[config.mk]
export PLATFORM = ihp-sg13g2
export DESIGN_NAME = i2s_receiver
export DESIGN_NICKNAME = d
export VERILOG_FILES = /design/src/rtl/psoc_audio_pkg.sv /design/src/rtl/i2s_in_sync.sv /design/src/rtl/i2s_receiver.sv
export SDC_FILE = /design/constraint.sdc
export NUM_CORES = 1
export LEC_CHECK = 0
export BUFFER_PORTS_ARGS = -buffer_cell sg13g2_buf_2
export CAP_MARGIN = 20
export CORE_MARGIN = 30
export CORE_UTILIZATION = 45
export CTS_CLUSTER_DIAMETER = 100
export DETAILED_ROUTE_END_ITERATION = 7
export GPL_TIMING_DRIVEN = 1
export PLACE_DENSITY = 0.66
export SLEW_MARGIN = 40
export SYNTH_ARGS = -nofsm -noshare
export SYNTH_HDL_FRONTEND = slang
export SYNTH_SLANG_ARGS = --single-unit
[constraint.sdc]
create_clock -name clk -period 4.2 [get_ports clk]
set_clock_uncertainty 0.2 [all_clocks]
set_input_delay 0.84 -clock clk [delete_from_list [all_inputs] [get_ports clk]]
set_output_delay 0.84 -clock clk [all_outputs]
set_load 0.01 [all_outputs]
[src/rtl/psoc_audio_pkg.sv]
// Shared audio IP definitions: stereo frame layout and I2S receiver state encoding.
// Frames carry the left sample in the upper half and the right sample in the lower half.
package psoc_audio_pkg;

    localparam int DEF_SAMPLE_BITS = 24;
    localparam int FRAME_BITS      = 2 * DEF_SAMPLE_BITS;

    localparam int LEFT_MSB  = FRAME_BITS - 1;
    localparam int LEFT_LSB  = DEF_SAMPLE_BITS;
    localparam int RIGHT_MSB = DEF_SAMPLE_BITS - 1;
    localparam int RIGHT_LSB = 0;

    typedef enum logic [1:0] {
        ST_DISABLED = 2'b00,
        ST_HUNT     = 2'b01,
        ST_LEFT     = 2'b10,
        ST_RIGHT    = 2'b11
    } rx_state_t;

endpackage

[src/rtl/i2s_in_sync.sv]
// Brings the three I2S pins into the clk domain and flags sclk rising edges.
// All outputs are registered together so lrclk/sdata line up with sclk_rise.
module i2s_in_sync #(
    parameter int SYNC_STAGES = 2
) (
    input  logic clk,
    input  logic rst,
    input  logic i2s_sclk,
    input  logic i2s_lrclk,
    input  logic i2s_sdata,
    output logic sclk_rise,
    output logic lrclk_s,
    output logic sdata_s
);

    logic [SYNC_STAGES-1:0] sclk_sr;
    logic [SYNC_STAGES-1:0] lrclk_sr;
    logic [SYNC_STAGES-1:0] sdata_sr;
    logic                   sclk_d;

    always_ff @(posedge clk or posedge rst) begin
        if (rst) begin
            sclk_sr   <= '0;
            lrclk_sr  <= '0;
            sdata_sr  <= '0;
            sclk_d    <= 1'b0;
            sclk_rise <= 1'b0;
            lrclk_s   <= 1'b0;
            sdata_s   <= 1'b0;
        end else begin
            sclk_sr   <= {sclk_sr[SYNC_STAGES-2:0], i2s_sclk};
            lrclk_sr  <= {lrclk_sr[SYNC_STAGES-2:0], i2s_lrclk};
            sdata_sr  <= {sdata_sr[SYNC_STAGES-2:0], i2s_sdata};
            sclk_d    <= sclk_sr[SYNC_STAGES-1];
            sclk_rise <= sclk_sr[SYNC_STAGES-1] & ~sclk_d;
            lrclk_s   <= lrclk_sr[SYNC_STAGES-1];
            sdata_s   <= sdata_sr[SYNC_STAGES-1];
        end
    end

endmodule

[src/rtl/i2s_receiver.sv]
// Philips I2S slave receiver: deserialises left/right slots into one stereo frame
// per lrclk period and hands it out over a valid/ready stream.
//
// Stream handshake: out_valid rises with a new frame and stays high with out_data
// stable until a cycle where out_valid & out_ready are both high; the frame is then
// consumed on that clk edge. A frame completing in the accept cycle replaces it.
module i2s_receiver
    import psoc_audio_pkg::*;
#(
    parameter int SAMPLE_BITS = DEF_SAMPLE_BITS,
    parameter int SYNC_STAGES = 2
) (
    input  logic                     clk,
    input  logic                     rst,
    input  logic                     enable,
    input  logic                     clear_flags,
    input  logic                     i2s_sclk,
    input  logic                     i2s_lrclk,
    input  logic                     i2s_sdata,
    output logic [2*SAMPLE_BITS-1:0] out_data,
    output logic                     out_valid,
    input  logic                     out_ready,
    output logic                     overflow,
    output logic                     frame_err,
    output rx_state_t                fsm_state
);

    localparam int CW = $clog2(SAMPLE_BITS + 1);
    localparam logic [CW-1:0] FULL = CW'(SAMPLE_BITS);

    logic                   sclk_rise;
    logic                   lrclk_s;
    logic                   sdata_s;
    logic                   lr_prev;
    rx_state_t              state;
    logic [CW-1:0]          bit_cnt;
    logic [SAMPLE_BITS-1:0] shreg;
    logic [SAMPLE_BITS-1:0] left_hold;
    logic                   right_done;

    i2s_in_sync #(.SYNC_STAGES(SYNC_STAGES)) u_sync (
        .clk       (clk),
        .rst       (rst),
        .i2s_sclk  (i2s_sclk),
        .i2s_lrclk (i2s_lrclk),
        .i2s_sdata (i2s_sdata),
        .sclk_rise (sclk_rise),
        .lrclk_s   (lrclk_s),
        .sdata_s   (sdata_s)
    );

    logic                   lr_edge;
    logic [SAMPLE_BITS-1:0] shifted;
    logic                   word_done;

    assign lr_edge   = lrclk_s != lr_prev;
    assign shifted   = {shreg[SAMPLE_BITS-2:0], sdata_s};
    // right_done keeps a saturated right slot from re-emitting the same frame
    assign word_done = enable && (state == ST_RIGHT) && (bit_cnt == FULL) && !right_done;
    assign fsm_state = state;

    always_ff @(posedge clk or posedge rst) begin
        if (rst) begin
            out_data   <= '0;
            out_valid  <= 1'b0;
            overflow   <= 1'b0;
            frame_err  <= 1'b0;
            lr_prev    <= 1'b0;
            state      <= ST_DISABLED;
            bit_cnt    <= '0;
            shreg      <= '0;
            left_hold  <= '0;
            right_done <= 1'b0;
        end else begin
            if (clear_flags) begin
                overflow  <= 1'b0;
                frame_err <= 1'b0;
            end
            if (out_valid && out_ready) out_valid <= 1'b0;
            if (sclk_rise) lr_prev <= lrclk_s;

            if (word_done) begin
                right_done <= 1'b1;
                if (!out_valid || out_ready) begin
                    out_data  <= {left_hold, shreg};
                    out_valid <= 1'b1;
                end else begin
                    overflow <= 1'b1;
                end
            end

            if (!enable) begin
                state      <= ST_DISABLED;
                bit_cnt    <= '0;
                shreg      <= '0;
                left_hold  <= '0;
                right_done <= 1'b0;
            end else begin
                case (state)
                    ST_DISABLED: state <= ST_HUNT;
                    ST_HUNT: begin
                        if (sclk_rise && !lrclk_s && lr_prev) begin
                            state   <= ST_LEFT;
                            bit_cnt <= '0;
                            shreg   <= '0;
                        end
                    end
                    ST_LEFT: begin
                        if (sclk_rise) begin
                            // the rise that shows the lrclk change still carries the old slot's last bit
                            if (lr_edge) begin
                                if (bit_cnt < FULL) begin
                                    frame_err <= 1'b1;
                                    state     <= ST_HUNT;
                                end else begin
                                    state      <= ST_RIGHT;
                                    bit_cnt    <= '0;
                                    shreg      <= '0;
                                    right_done <= 1'b0;
                                end
                            end else if (bit_cnt < FULL) begin
                                shreg   <= shifted;
                                bit_cnt <= bit_cnt + CW'(1);
                                if (bit_cnt == FULL - CW'(1)) left_hold <= shifted;
                            end
                        end
                    end
                    ST_RIGHT: begin
                        if (sclk_rise) begin
                            if (lr_edge) begin
                                if (bit_cnt < FULL) frame_err <= 1'b1;
                                state   <= ST_LEFT;
                                bit_cnt <= '0;
                                shreg   <= '0;
                            end else if (bit_cnt < FULL) begin
                                shreg   <= shifted;
                                bit_cnt <= bit_cnt + CW'(1);
                            end
                        end
                    end
                    default: state <= ST_DISABLED;
                endcase
            end
        end
    end

endmodule

After elaboration in Yosys (flattened, before gate mapping)
Index checks and enable logic that the tools add are counted.

Bits of input ports: 8. Register bits: 118. Logic and storage cells: 105. Output and inout bits: 53.

Equal/unequal tests: 18. Multiplexer cells: 50. Add/subtract/negate cells: 1. Reduce and logical (&&, ||, !) cells: 16. Magnitude comparators: 1. Bitwise gates (word level): 2.

Operators with widths (number): 24-bit 2-to-1 mux (14); 24-bit one-hot mux with 3 select lines (1); 5-bit 2-to-1 mux (8); 1-bit 2-to-1 mux (18); 5-bit one-hot mux with 3 select lines (1); 5-bit AND reduction (3); 2-bit 2-to-1 mux (7); 5-bit == test, second input constant (2); 3-bit inequality test, second input constant (3); 2-bit by 1-bit inequality test with 1-bit output, second input constant (4); 2-bit one-hot mux with 4 select lines (1); 1-bit logical AND (6); 3-bit by 2-bit inequality test with 1-bit output, second input constant (2); 5-bit by 1-bit adder with 5-bit output, second input constant (1); 5-bit less-than comparator, second input constant (1); 2-bit == test, second input constant (2); 4-bit by 1-bit inequality test with 1-bit output, second input constant (1); 4-bit inequality test, second input constant (1); 1-bit zero test (3); 2-bit by 1-bit == test with 1-bit output, second input constant (1); 2-bit zero test (1); 2-bit inequality test, second input constant (1); 2-bit AND reduction (1); 2-bit OR reduction (1); 4 further kinds (4).

Longest topological paths before layout
Gate-level depths: netlist of run 1.

Depth in word-level cells: 10. Gate-level depth with buffers: 7. Mapped depth without buffers: 4.

Hierarchy
Synthesis of run 1 repeated with hierarchy kept, for this count alone.

Cells, all modules: 415. Area, all modules: 9162.6 µm².

By module, submodules not included: i2s_receiver (cells an instance 403, area an instance 8654.6 µm², instances 1, sequential area each 5290.8 µm²); i2s_in_sync (cells an instance 12, area an instance 508.0 µm², instances 1, sequential area each 489.9 µm²).

Least setup slack after synthesis of run 1
No wires, ideal clock.

Kind: in2reg. Start point: input enable. End point: register out_data[15]. Library setup time: 0.122 ns. Data required time: 3.878 ns. Slack: 2.141 ns. Data arrival time: 1.737 ns. Path buffers: 2. Stages on the path: 6. Path through: and3_1 > nand4_1 > nor2b_1 > buf_2 > buf_2 > mux2_1.

Word-level cells in the longest chain between the ends: 4.

Ends and longest elaborated chain: start, declared (RTL line i2s_receiver.sv:15) `input logic enable,`; 1-bit logical AND (3 in series) (RTL line i2s_receiver.sv:59) `assign word_done = enable && (state == ST_RIGHT) && (bit_cnt == FULL) && !right_done;`; 2-bit AND reduction (no source line); end signal, assigned (RTL line i2s_receiver.sv:85) `out_data <= {left_hold, shreg};`; end, declared (RTL line i2s_receiver.sv:20) `output logic [2*SAMPLE_BITS-1:0] out_data,`.

No other way between the ends. A chain may end at the register's enable or synchronous reset.

Final worst setup path of run 1
Start point: input enable. End point: register out_data[3].

The elaborated chain is that of the path after synthesis.

==> results.yml, run 1 <==
synthesis:
  syn_area_per_cell_um2: 21.7
  yosys.area.top_type: "dfrbpq_1"
  yosysMostFrequentCell: "dfrbpq_1"
  netlist.area_leader.share_pct: 62.8
  postSynthCellCount: 424
  synth_cell_type_count: 28
  yosysSeqAreaShare_pct: 62.8
  ys_top_cells_by_count: "118 x dfrbpq_1, 74 x mux2_1, 51 x and2_1"
  ys.flop_type: "dfrbpq_1"
  yosys_warnings: 1
  synth_area_leaders: "dfrbpq_1 63%, mux2_1 15%, and2_1 5.0%"
  synth_area_um2: 9200
  synth_nets: 432
  ys_seq_elements: 118
power:
  p_per_area_nw_per_um2: 274
  clkPwrFrac_pct: 49.7
  intPower_w: 0.00268
  p_sw_share_pct: 15.2
  combinationalPowerShare_pct: 1.9
  ir_drop_mv: 1.77
  seq_power_share_pct: 48.4
  net-switching-power_w: 0.000480
  p_leak_nw: 613
die:
  die-area_um2: 41200
  rows: 37
  io_pins: 61
  well_tap_count: 0
  core-area_um2: 19900
  die_h_um: 203
  chipWidth_um: 203
  initial_core_util_pct: 46.1
final_layout:
  final_cell_area_um2: 11500
  syn_to_final_growth_pct: 25.5
  diodes: 0
  drive_gt1_share_pct: 19.4
  multiInputGateArea_um2: 3150
  n_fill_cell: 1011
  seqCellArea_um2: 5780
  nets: 576
critical_path:
  cp-end-kind: "flip-flop"
  path_max_fanout: 8
  cp.required_ns: 4.23
  crit_type: "in2reg"
  cp-start-kind: "primary input"
  arrival_ns: 2.48
cts:
  clkSinkCount: 118
  numCtsBuffers: 49
  postCtsSetupBuffers: 0
  clkSlewWorstSetupHoldPaths_ns: 0.02
  clk_latency_ns: 0.36
  htree_levels: 5
  clk_path_buf_depth: 3
  root_buffer: "buf_8"
  cts_tree: "done"
place:
  place_area_um2: 9910
  place_hpwl_um: 11700
  place_congestion: 0.499
  port_buffers: 60
  post-place-ws_ns: 1.34
sta:
  rsz0062_at_grt: "no"
  slew_violations: 0
  setup_ws_ns: 1.75
  fmax_ghz: 0.408
  finalHoldViolCount: 0
  drv_fanout: 1
  maxSlewHeadroom_pct: 80.8
  post-route-period-util_pct: 58.3
  setup_tns_ns: 0
  setup_viol: 0
  worst_slew_pin_slew_ns: 0.482
  fin_crit_ns: 2.45
grt:
  overflow: 0
  antenna_found_initial: 0
  grt_pass1_wl_um: 25400
  grt_max_degree: 17
  track_usage_pct: 5.31
  first_global_vias: 3654
detailed_routing:
  wl_per_cell_um: 28.1
  ant_nets: 0
  drtIter0Drc: 143
  viasPerCell: 6.01
  first_pass_iters: 4
  drc_errors: 0
  vias: 3464
  routed_wl_um: 16200
min_path:
  worstHoldPathType: "reg2reg"
status:
  status: "complete, but fails checks"
  failed_checks: "fanout limit"
flow_run:
  maxCapViolCount: 0
-- power groups by stage --
stage                     Clock (W)  Combinational (W)  Sequential (W)
after floorplan                   0          0.0000398         0.00155
after global placement            0          0.0000557         0.00154
after detailed placement          0          0.0000565         0.00154
after CTS                   0.00158          0.0000599         0.00153
after global routing        0.00164          0.0000657         0.00153
final                       0.00157          0.0000597         0.00153
-- cell usage in the layout, fill, tap and decap left out, drive strengths merged --
| cell type | count |
|---|---|
| inv | 16 |
| a21oi | 5 |
| a21o | 2 |
| mux2 | 74 |
| nor2b | 7 |
| o21ai | 33 |
| and3 | 2 |
| nor3 | 3 |
| xnor2 | 1 |
| buf | 164 |
| nand3b | 1 |
| nand4 | 4 |
| and2 | 51 |
| nand2b | 8 |
| a221oi | 2 |
| nor2 | 7 |
| dfrbpq | 118 |
| nand3 | 30 |
| xor2 | 1 |
| dlygate4sd3 | 5 |
| a22oi | 3 |
| nand2 | 34 |
| nor4 | 4 |
| or2 | 1 |
-- per-stage QoR --
stage               std cells  hold slack [ns]  utilization [%]  total power (W)
CTS                       576          0.00975             57.9          0.00317
global placement          512          -0.0149             49.7          0.00160
floorplan                 424          -0.0164                -          0.00159
global route              576           0.0176             57.9          0.00324
finish                    576          0.00907             57.9          0.00316
detailed placement        512          -0.0106             49.7          0.00160
-- flip-flops by register name, summed over array words and instances, names as in the netlist --
name / cells
overflow: 1
out_valid: 1
shreg: 24
u_sync.lrclk_sr: 2
u_sync.sdata_sr: 2
right_done: 1
frame_err: 1
bit_cnt: 5
u_sync.sclk_sr: 2
out_data: 48
u_sync.sclk_d: 1
u_sync.sdata_s: 1
u_sync.sclk_rise: 1
u_sync.lrclk_s: 1
left_hold: 24
lr_prev: 1
fsm_state: 2
-- critical path: stages --
cell	delay (ns)
buf_2	0.08
and3_1	0.15
nand4_1	0.20
nor2b_1	0.45
buf_1	0.30
buf_1	0.25
mux2_1	0.21
-- kinds of logic after synthesis --
family,after synthesis,synth area share (%)
and+or+nand+nor,152,14.6
DFF,118,62.8
muxes,74,14.6
AOI/OAI and AO/OA,45,4.69
buffers and inverters,33,2.96
xor gates and xnor gates,2,0.316
-- worst paths after layout --
kind                                             start                        to  slack, ns  cells after the start
max                                             enable   out_data[3]$_DFFE_PP0P_       1.75                      7
max in group asynchronous                          rst  out_data[11]$_DFFE_PP0P_       2.26                      6
min                        u_sync.sclk_sr[1]$_DFF_PP0_   u_sync.sclk_d$_DFF_PP0_      0.009                      0
min in group asynchronous                          rst       lr_prev$_DFFE_PP0P_       0.60                      2
max reg2reg                     bit_cnt[3]$_DFFE_PP0P_   out_data[3]$_DFFE_PP0P_       2.03                      6
min reg2reg                u_sync.sclk_sr[1]$_DFF_PP0_   u_sync.sclk_d$_DFF_PP0_      0.009                      0
-- what timing repair did --
action,CTS,global route
hold endpoints to repair,5,0
hold buffers,5,0
resized for setup,0,0
-- area by class of cell --
cell class	count	share of cell area, %
multi-input cells	273	27.3
repair buffers	120	8.89
flip-flops and latches	118	50.1
clock buffers	49	13.0
clock inverters	10	0.471
inverters	6	0.283
-- layer usage --
layer	up-vias	share of wire, %	GRT usage [%]	wire length [µm]
Metal1	1851	-	-	-
Metal2	1558	57	14.0	9200
Metal4	3	1.6	0	254
Metal3	52	42	7.94	6720
Metal5	-	0.043	0	7
No activity file was read; power rests on OpenSTA's default activity.
==> inputs of run 2 (changes only) <==
ABC_AREA = 1   (was unset)
clock period = 2.3 ns   (was 4.2 ns; I/O delays follow)
==> results.yml, run 2 <==
status:
  status: "complete, but fails checks"
  failed_checks: "fanout limit"
cts:
  clkSinkCount: 118
  cts_tree: "done"
  postCtsSetupBuffers: 0
  clkSlewWorstSetupHoldPaths_ns: 0.02
  clk_path_buf_depth: 3
  clk_latency_ns: 0.36
  htree_levels: 5
  numCtsBuffers: 49
  root_buffer: "buf_8"
  cts_resized: 0
die:
  core-area_um2: 20000
  io_pins: 61
  die_h_um: 204
  chipWidth_um: 204
  rows: 37
  well_tap_count: 0
  die-area_um2: 41500
  initial_core_util_pct: 46.4
detailed_routing:
  viasPerCell: 5.51
  wl_per_cell_um: 23.4
  vias: 3930
  routed_wl_um: 16700
  first_pass_iters: 6
  routedLengthmetal2_um: 9390
  drc_errors: 0
  dr_wl_metal3_um: 7130
  drtIter0Drc: 156
  wl_metal4_um: 177
  ant_nets: 0
grt:
  antenna_found_initial: 0
  overflow: 0
  grt_util_metal3_pct: 8.64
  track_usage_pct: 5.42
  grt_max_degree: 17
  first_global_vias: 4082
  grt_pass1_wl_um: 26300
  grt_util_metal2_pct: 13.5
  grt-busiest-layer: "Metal2"
  use_metal4_pct: 0.0631
power:
  clkPwrFrac_pct: 47.4
  ir_drop_mv: 5.72
  seq_power_share_pct: 47.0
  net-switching-power_w: 0.00107
  p_sw_share_pct: 17.6
  total_power_w: 0.00605
  intPower_w: 0.00499
  p_leak_nw: 603
  combinationalPowerShare_pct: 5.5
  p_per_area_nw_per_um2: 521
synthesis:
  synth_area_leaders: "dfrbpq_1 62%, nand2_1 13%, nand3_1 5.4%"
  ys_top_cells_by_count: "171 x nand2_1, 118 x dfrbpq_1, 60 x inv_1"
  ys_seq_elements: 118
  yosysSeqAreaShare_pct: 62.3
  postSynthCellCount: 553
  netlist.area_leader.share_pct: 62.3
  synth_cell_type_count: 22
  synth_area_um2: 9280
  syn_area_per_cell_um2: 16.8
  yosysMostFrequentCell: "nand2_1"
  yosys.area.top_type: "dfrbpq_1"
  ys.flop_type: "dfrbpq_1"
  yosys_warnings: 1
  synth_nets: 561
final_layout:
  nets: 713
  syn_to_final_growth_pct: 25.2
  final_common_cell: "nand2_1"
  final_cell_mix: "171 x nand2_1, 118 x dfrbpq_1, 69 x inv_1"
  regMostFlops: "out_data"
  largest_reg_flops: 48
  diodes: 0
  final_cell_area_um2: 11600
  fin_util_pct: 58.1
  largestRegisters: "out_data: 48 flops, left_hold: 24 flops, shreg: 24 flops"
  drive_gt1_share_pct: 17.3
place:
  place_hpwl_um: 11900
  place_area_um2: 9920
  post-place-ws_ns: 0.399
  place_congestion: 0.515
  port_buffers: 60
critical_path:
  crit_slowest_cell: "dfrbpq_1"
  worstRegToRegCells: 7
  cp.required_ns: 2.34
  arrival_ns: 1.66
  crit_type: "reg2reg"
  path_max_fanout: 8
  r2r_start: "fsm_state[0]$_DFFE_PP0P_"
  cp-end-kind: "flip-flop"
  critPathMostFrequentCell: "buf_1"
  crit_chain: "inv_1 -> nand4_1 -> nor3_2 -> buf_1 -> buf_1 -> nand3_1 -> nand2_1"
  regToRegSetupSlack_ns: 0.68
  r2r-end: "left_hold[9]$_DFFE_PP0P_"
  cp_slowest_stage_delay_ns: 0.23
  cp-start-kind: "flip-flop"
min_path:
  min-delay-start: "u_sync.sclk_sr[1]$_DFF_PP0_"
  worstHoldPathType: "reg2reg"
  worstHoldPathCells: 0
  whs_endpoint: "u_sync.sclk_d$_DFF_PP0_"
sta:
  slew_violations: 0
  fin_crit_ns: 1.62
  drv_fanout: 1
  finalHoldViolCount: 0
  setup_viol: 0
  fmax_ghz: 0.619
  setup_ws_ns: 0.683
  setup_tns_ns: 0
  rsz0062_at_grt: "no"
  maxSlewHeadroom_pct: 88.4
  worst_slew_pin_slew_ns: 0.290
  post-route-period-util_pct: 70.3
flow_run:
  maxCapViolCount: 0
## run 2: critical path, delay by kind of cell (launching register included)
family        cells  cell delay [ns]
buf+inv           3             0.49
flops             1             0.23
simple gates      4             0.58
## run 2: how the worst max path moves through the flow
stage	from	to	depth (start not counted)	slack, ns
detailed placement	enable	shreg[16]$_DFFE_PP0P_	10	0.40
finish	fsm_state[0]$_DFFE_PP0P_	left_hold[9]$_DFFE_PP0P_	7	0.68
global route	fsm_state[0]$_DFFE_PP0P_	left_hold[9]$_DFFE_PP0P_	7	0.58
CTS	u_sync.lrclk_s$_DFF_PP0_	left_hold[9]$_DFFE_PP0P_	7	0.69
global placement	enable	shreg[17]$_DFFE_PP0P_	11	0.48
floorplan	rst	bit_cnt[0]$_DFFE_PP0P_	1	0.40
## run 2: power groups by stage
stage	sequential, W	combinational, W	clock (W)
2_1_floorplan	0.00287	0.000256	0
3_3_place_gp	0.00287	0.000316	0
3_5_place_dp	0.00287	0.000322	0
4_1_cts	0.00285	0.000335	0.00288
5_1_grt	0.00285	0.000371	0.00300
6_report	0.00285	0.000335	0.00287
## run 2: cell families (layout without fill, tap and decap cells)
group | after synthesis | in the layout | share of synthesized area [%]
flops | 118 | 118 | 62.3
compound gates | 56 | 56 | 5.48
buf+inv | 91 | 251 | 7.53
xor+xnor | 3 | 3 | 0.469
simple gates | 285 | 285 | 24.2
## run 2: stage by stage
step	cells	hold WS [ns]
after floorplan	553	-0.0164
after global placement	646	-0.0139
after global routing	713	0.0189
after detailed placement	646	-0.0147
after CTS	713	0.00893
final	713	0.0168
## run 2: what timing repair did
item	4_1_cts	5_1_grt
hold endpoints to repair	8	0
hold buffers	8	0
setup endpoints to repair	0	0
## run 2: layout make-up
cell class | instances | area [µm²]
repair buffers | 132 | 1150
flip-flops and latches | 118 | 5780
inverters | 60 | 328
fillers | 1062 | 8390
clock inverters | 10 | 54.4
clock buffers | 49 | 1500
multi-input cells | 344 | 2800
## run 2: per-layer routing
layer   vias to the layer above  share of wire (%)
Metal1                     2152                  -
Metal2                     1736                 56
Metal3                       42                 43
Metal4                        0                1.1
Metal5                        -                  0
==> inputs of run 3 (changes only) <==
ABC_AREA = 0   (was 1)
clock period = 1.6 ns   (was 2.3 ns; I/O delays follow)
==> results.yml, run 3 (same netlist as run 1, synthesis figures left out) <==
status:
  status: "complete, but fails checks"
  failed_checks: "fanout limit"
min_path:
  min-delay-start: "u_sync.sclk_sr[0]$_DFF_PP0_"
  whs_endpoint: "u_sync.sclk_sr[1]$_DFF_PP0_"
  worstHoldPathType: "reg2reg"
  worstHoldPathCells: 0
final_layout:
  diodes: 0
  final_cells: 600
  final_cell_mix: "118 x dfrbpq_1, 74 x mux2_1, 73 x buf_2"
  n_fill_cell: 980
  largest_reg_flops: 48
  largestRegisters: "out_data: 48 flops, left_hold: 24 flops, shreg: 24 flops"
  final_common_cell: "dfrbpq_1"
  syn_to_final_growth_pct: 29.6
  seqCellArea_um2: 5780
  nets: 600
  multiInputGateArea_um2: 3150
  regMostFlops: "out_data"
  drive_gt1_share_pct: 22.3
grt:
  antenna_found_initial: 0
  first_global_vias: 3866
  track_usage_pct: 5.46
  overflow: 0
  grt_max_degree: 17
  grt_pass1_wl_um: 26300
critical_path:
  crit_type: "reg2out"
  r2r-end: "out_data[3]$_DFFE_PP0P_"
  arrival_ns: 0.98
  path_buf_inv: 3
  cp_num_cells: 3
  cp-end-kind: "primary output"
  crit_slowest_cell: "dfrbpq_1"
  r2r_start: "fsm_state[1]$_DFFE_PP0P_"
  regToRegSetupSlack_ns: 0.13
  worstRegToRegCells: 6
  cp.required_ns: 1.08
  crit_chain: "buf_1 -> buf_1 -> buf_2"
  cp_slowest_stage_delay_ns: 0.19
  path_max_fanout: 8
  critPathTopFamily: "buffers and inverters"
  critPathMostFrequentCell: "buf_1"
  cp-start-kind: "flip-flop"
place:
  place_hpwl_um: 12100
  place_congestion: 0.498
  place_inst: 528
  port_buffers: 60
cts:
  clkSlewWorstSetupHoldPaths_ns: 0.02
  cts_tree: "done"
  numCtsBuffers: 49
  clk_path_buf_depth: 3
  htree_levels: 5
  root_buffer: "buf_8"
  clk_latency_ns: 0.36
  clkSinkCount: 118
sta:
  finalHoldViolCount: 0
  worst_slew_pin_slew_ns: 0.307
  maxSlewHeadroom_pct: 87.7
  drv_fanout: 1
  slew_violations: 0
  rsz0062_at_grt: "no"
  setup_viol: 0
  fin_crit_ns: 1.50
  post-route-period-util_pct: 93.9
  fmax_ghz: 0.666
die:
  chipWidth_um: 203
  core-area_um2: 19900
  die-area_um2: 41200
  rows: 37
  initial_core_util_pct: 46.1
  io_pins: 61
  well_tap_count: 0
  die_h_um: 203
detailed_routing:
  first_pass_iters: 4
  viasPerCell: 5.96
  drc_errors: 0
  vias: 3576
  ant_nets: 0
  wl_per_cell_um: 27.5
  drtIter0Drc: 110
  routed_wl_um: 16500
power:
  p_leak_nw: 601
  total_power_w: 0.00830
  p_per_area_nw_per_um2: 696
  ir_drop_mv: 5.79
flow_run:
  maxCapViolCount: 0
-- run 3: cell types whose count changed in the layout (fill, tap and decap cells not counted), moves of 25 or more --
| cell | previous run | this run |
|---|---|---|
| nand2_1 | 171 | 34 |
| inv_1 | 69 | 15 |
| mux2_1 | 0 | 74 |
| nand3_1 | 55 | 30 |
| nor2_1 | 34 | 7 |
| and2_1 | 0 | 51 |
-- run 3: worst register-to-register path, delay by kind of cell, from the launching register on --
kind,cells,stage delay [ns]
and+or+nand+nor,3,0.43
buffers and inverters,2,0.29
DFF,1,0.24
muxes,1,0.19
-- run 3: how the worst max path moves through the flow --
stage | from | to
final | fsm_state[0]$_DFFE_PP0P_ | fsm_state[0]
after global routing | fsm_state[0]$_DFFE_PP0P_ | fsm_state[0]
after CTS | fsm_state[0]$_DFFE_PP0P_ | fsm_state[0]
after detailed placement | enable | bit_cnt[2]$_DFFE_PP0P_
after global placement | enable | out_data[29]$_DFFE_PP0P_
after floorplan | enable | out_data[15]$_DFFE_PP0P_
-- run 3: area by class of cell --
class / instances / share of cell area (%)
clock inverter: 10 / 0.456
inverter: 6 / 0.320
sequential: 118 / 48.5
clock buffer: 49 / 12.6
timing repair buffer: 144 / 11.7
multi-input combinational: 273 / 26.4
-- run 3: stage by stage --
stage               util, %  setup WS [ns]    TNS (ns)  area, µm²  hold WS (ns)
CTS                    59.7         0.0662           0      11900       0.00618
finish                 59.8         0.0981           0      11900       0.00161
floorplan                 -         0.0613           0       9210       -0.0164
detailed placement     51.0        -0.0108     -0.0231      10200       -0.0134
global route           59.8        0.00310           0      11900       0.00707
global placement       51.0     -0.0000655  -0.0000655      10200       -0.0153
-- run 3: power breakdown --
group,internal (W),switching (W)
Combinational,0.0000820,0.000109
Sequential,0.00401,0.00000684
Clock,0.00297,0.00112
Total,0.00706,0.00124
-- run 3: per-layer routing --
| metal | vias up | track usage, % | wire (µm) |
|---|---|---|---|
| Metal2 | 1625 | 13.9 | 9190 |
| Metal1 | 1908 | - | - |
| Metal3 | 43 | 8.50 | 7000 |
| Metal4 | 0 | 0 | 304 |
| Metal5 | - | 0 | 0 |
-- run 3: what timing repair did --
action	CTS	global route
endpoints found under the setup margin	0	26
gates resized for setup	0	3
hold buffers	10	0
endpoints found under the hold margin	12	0
setup buffers	0	3
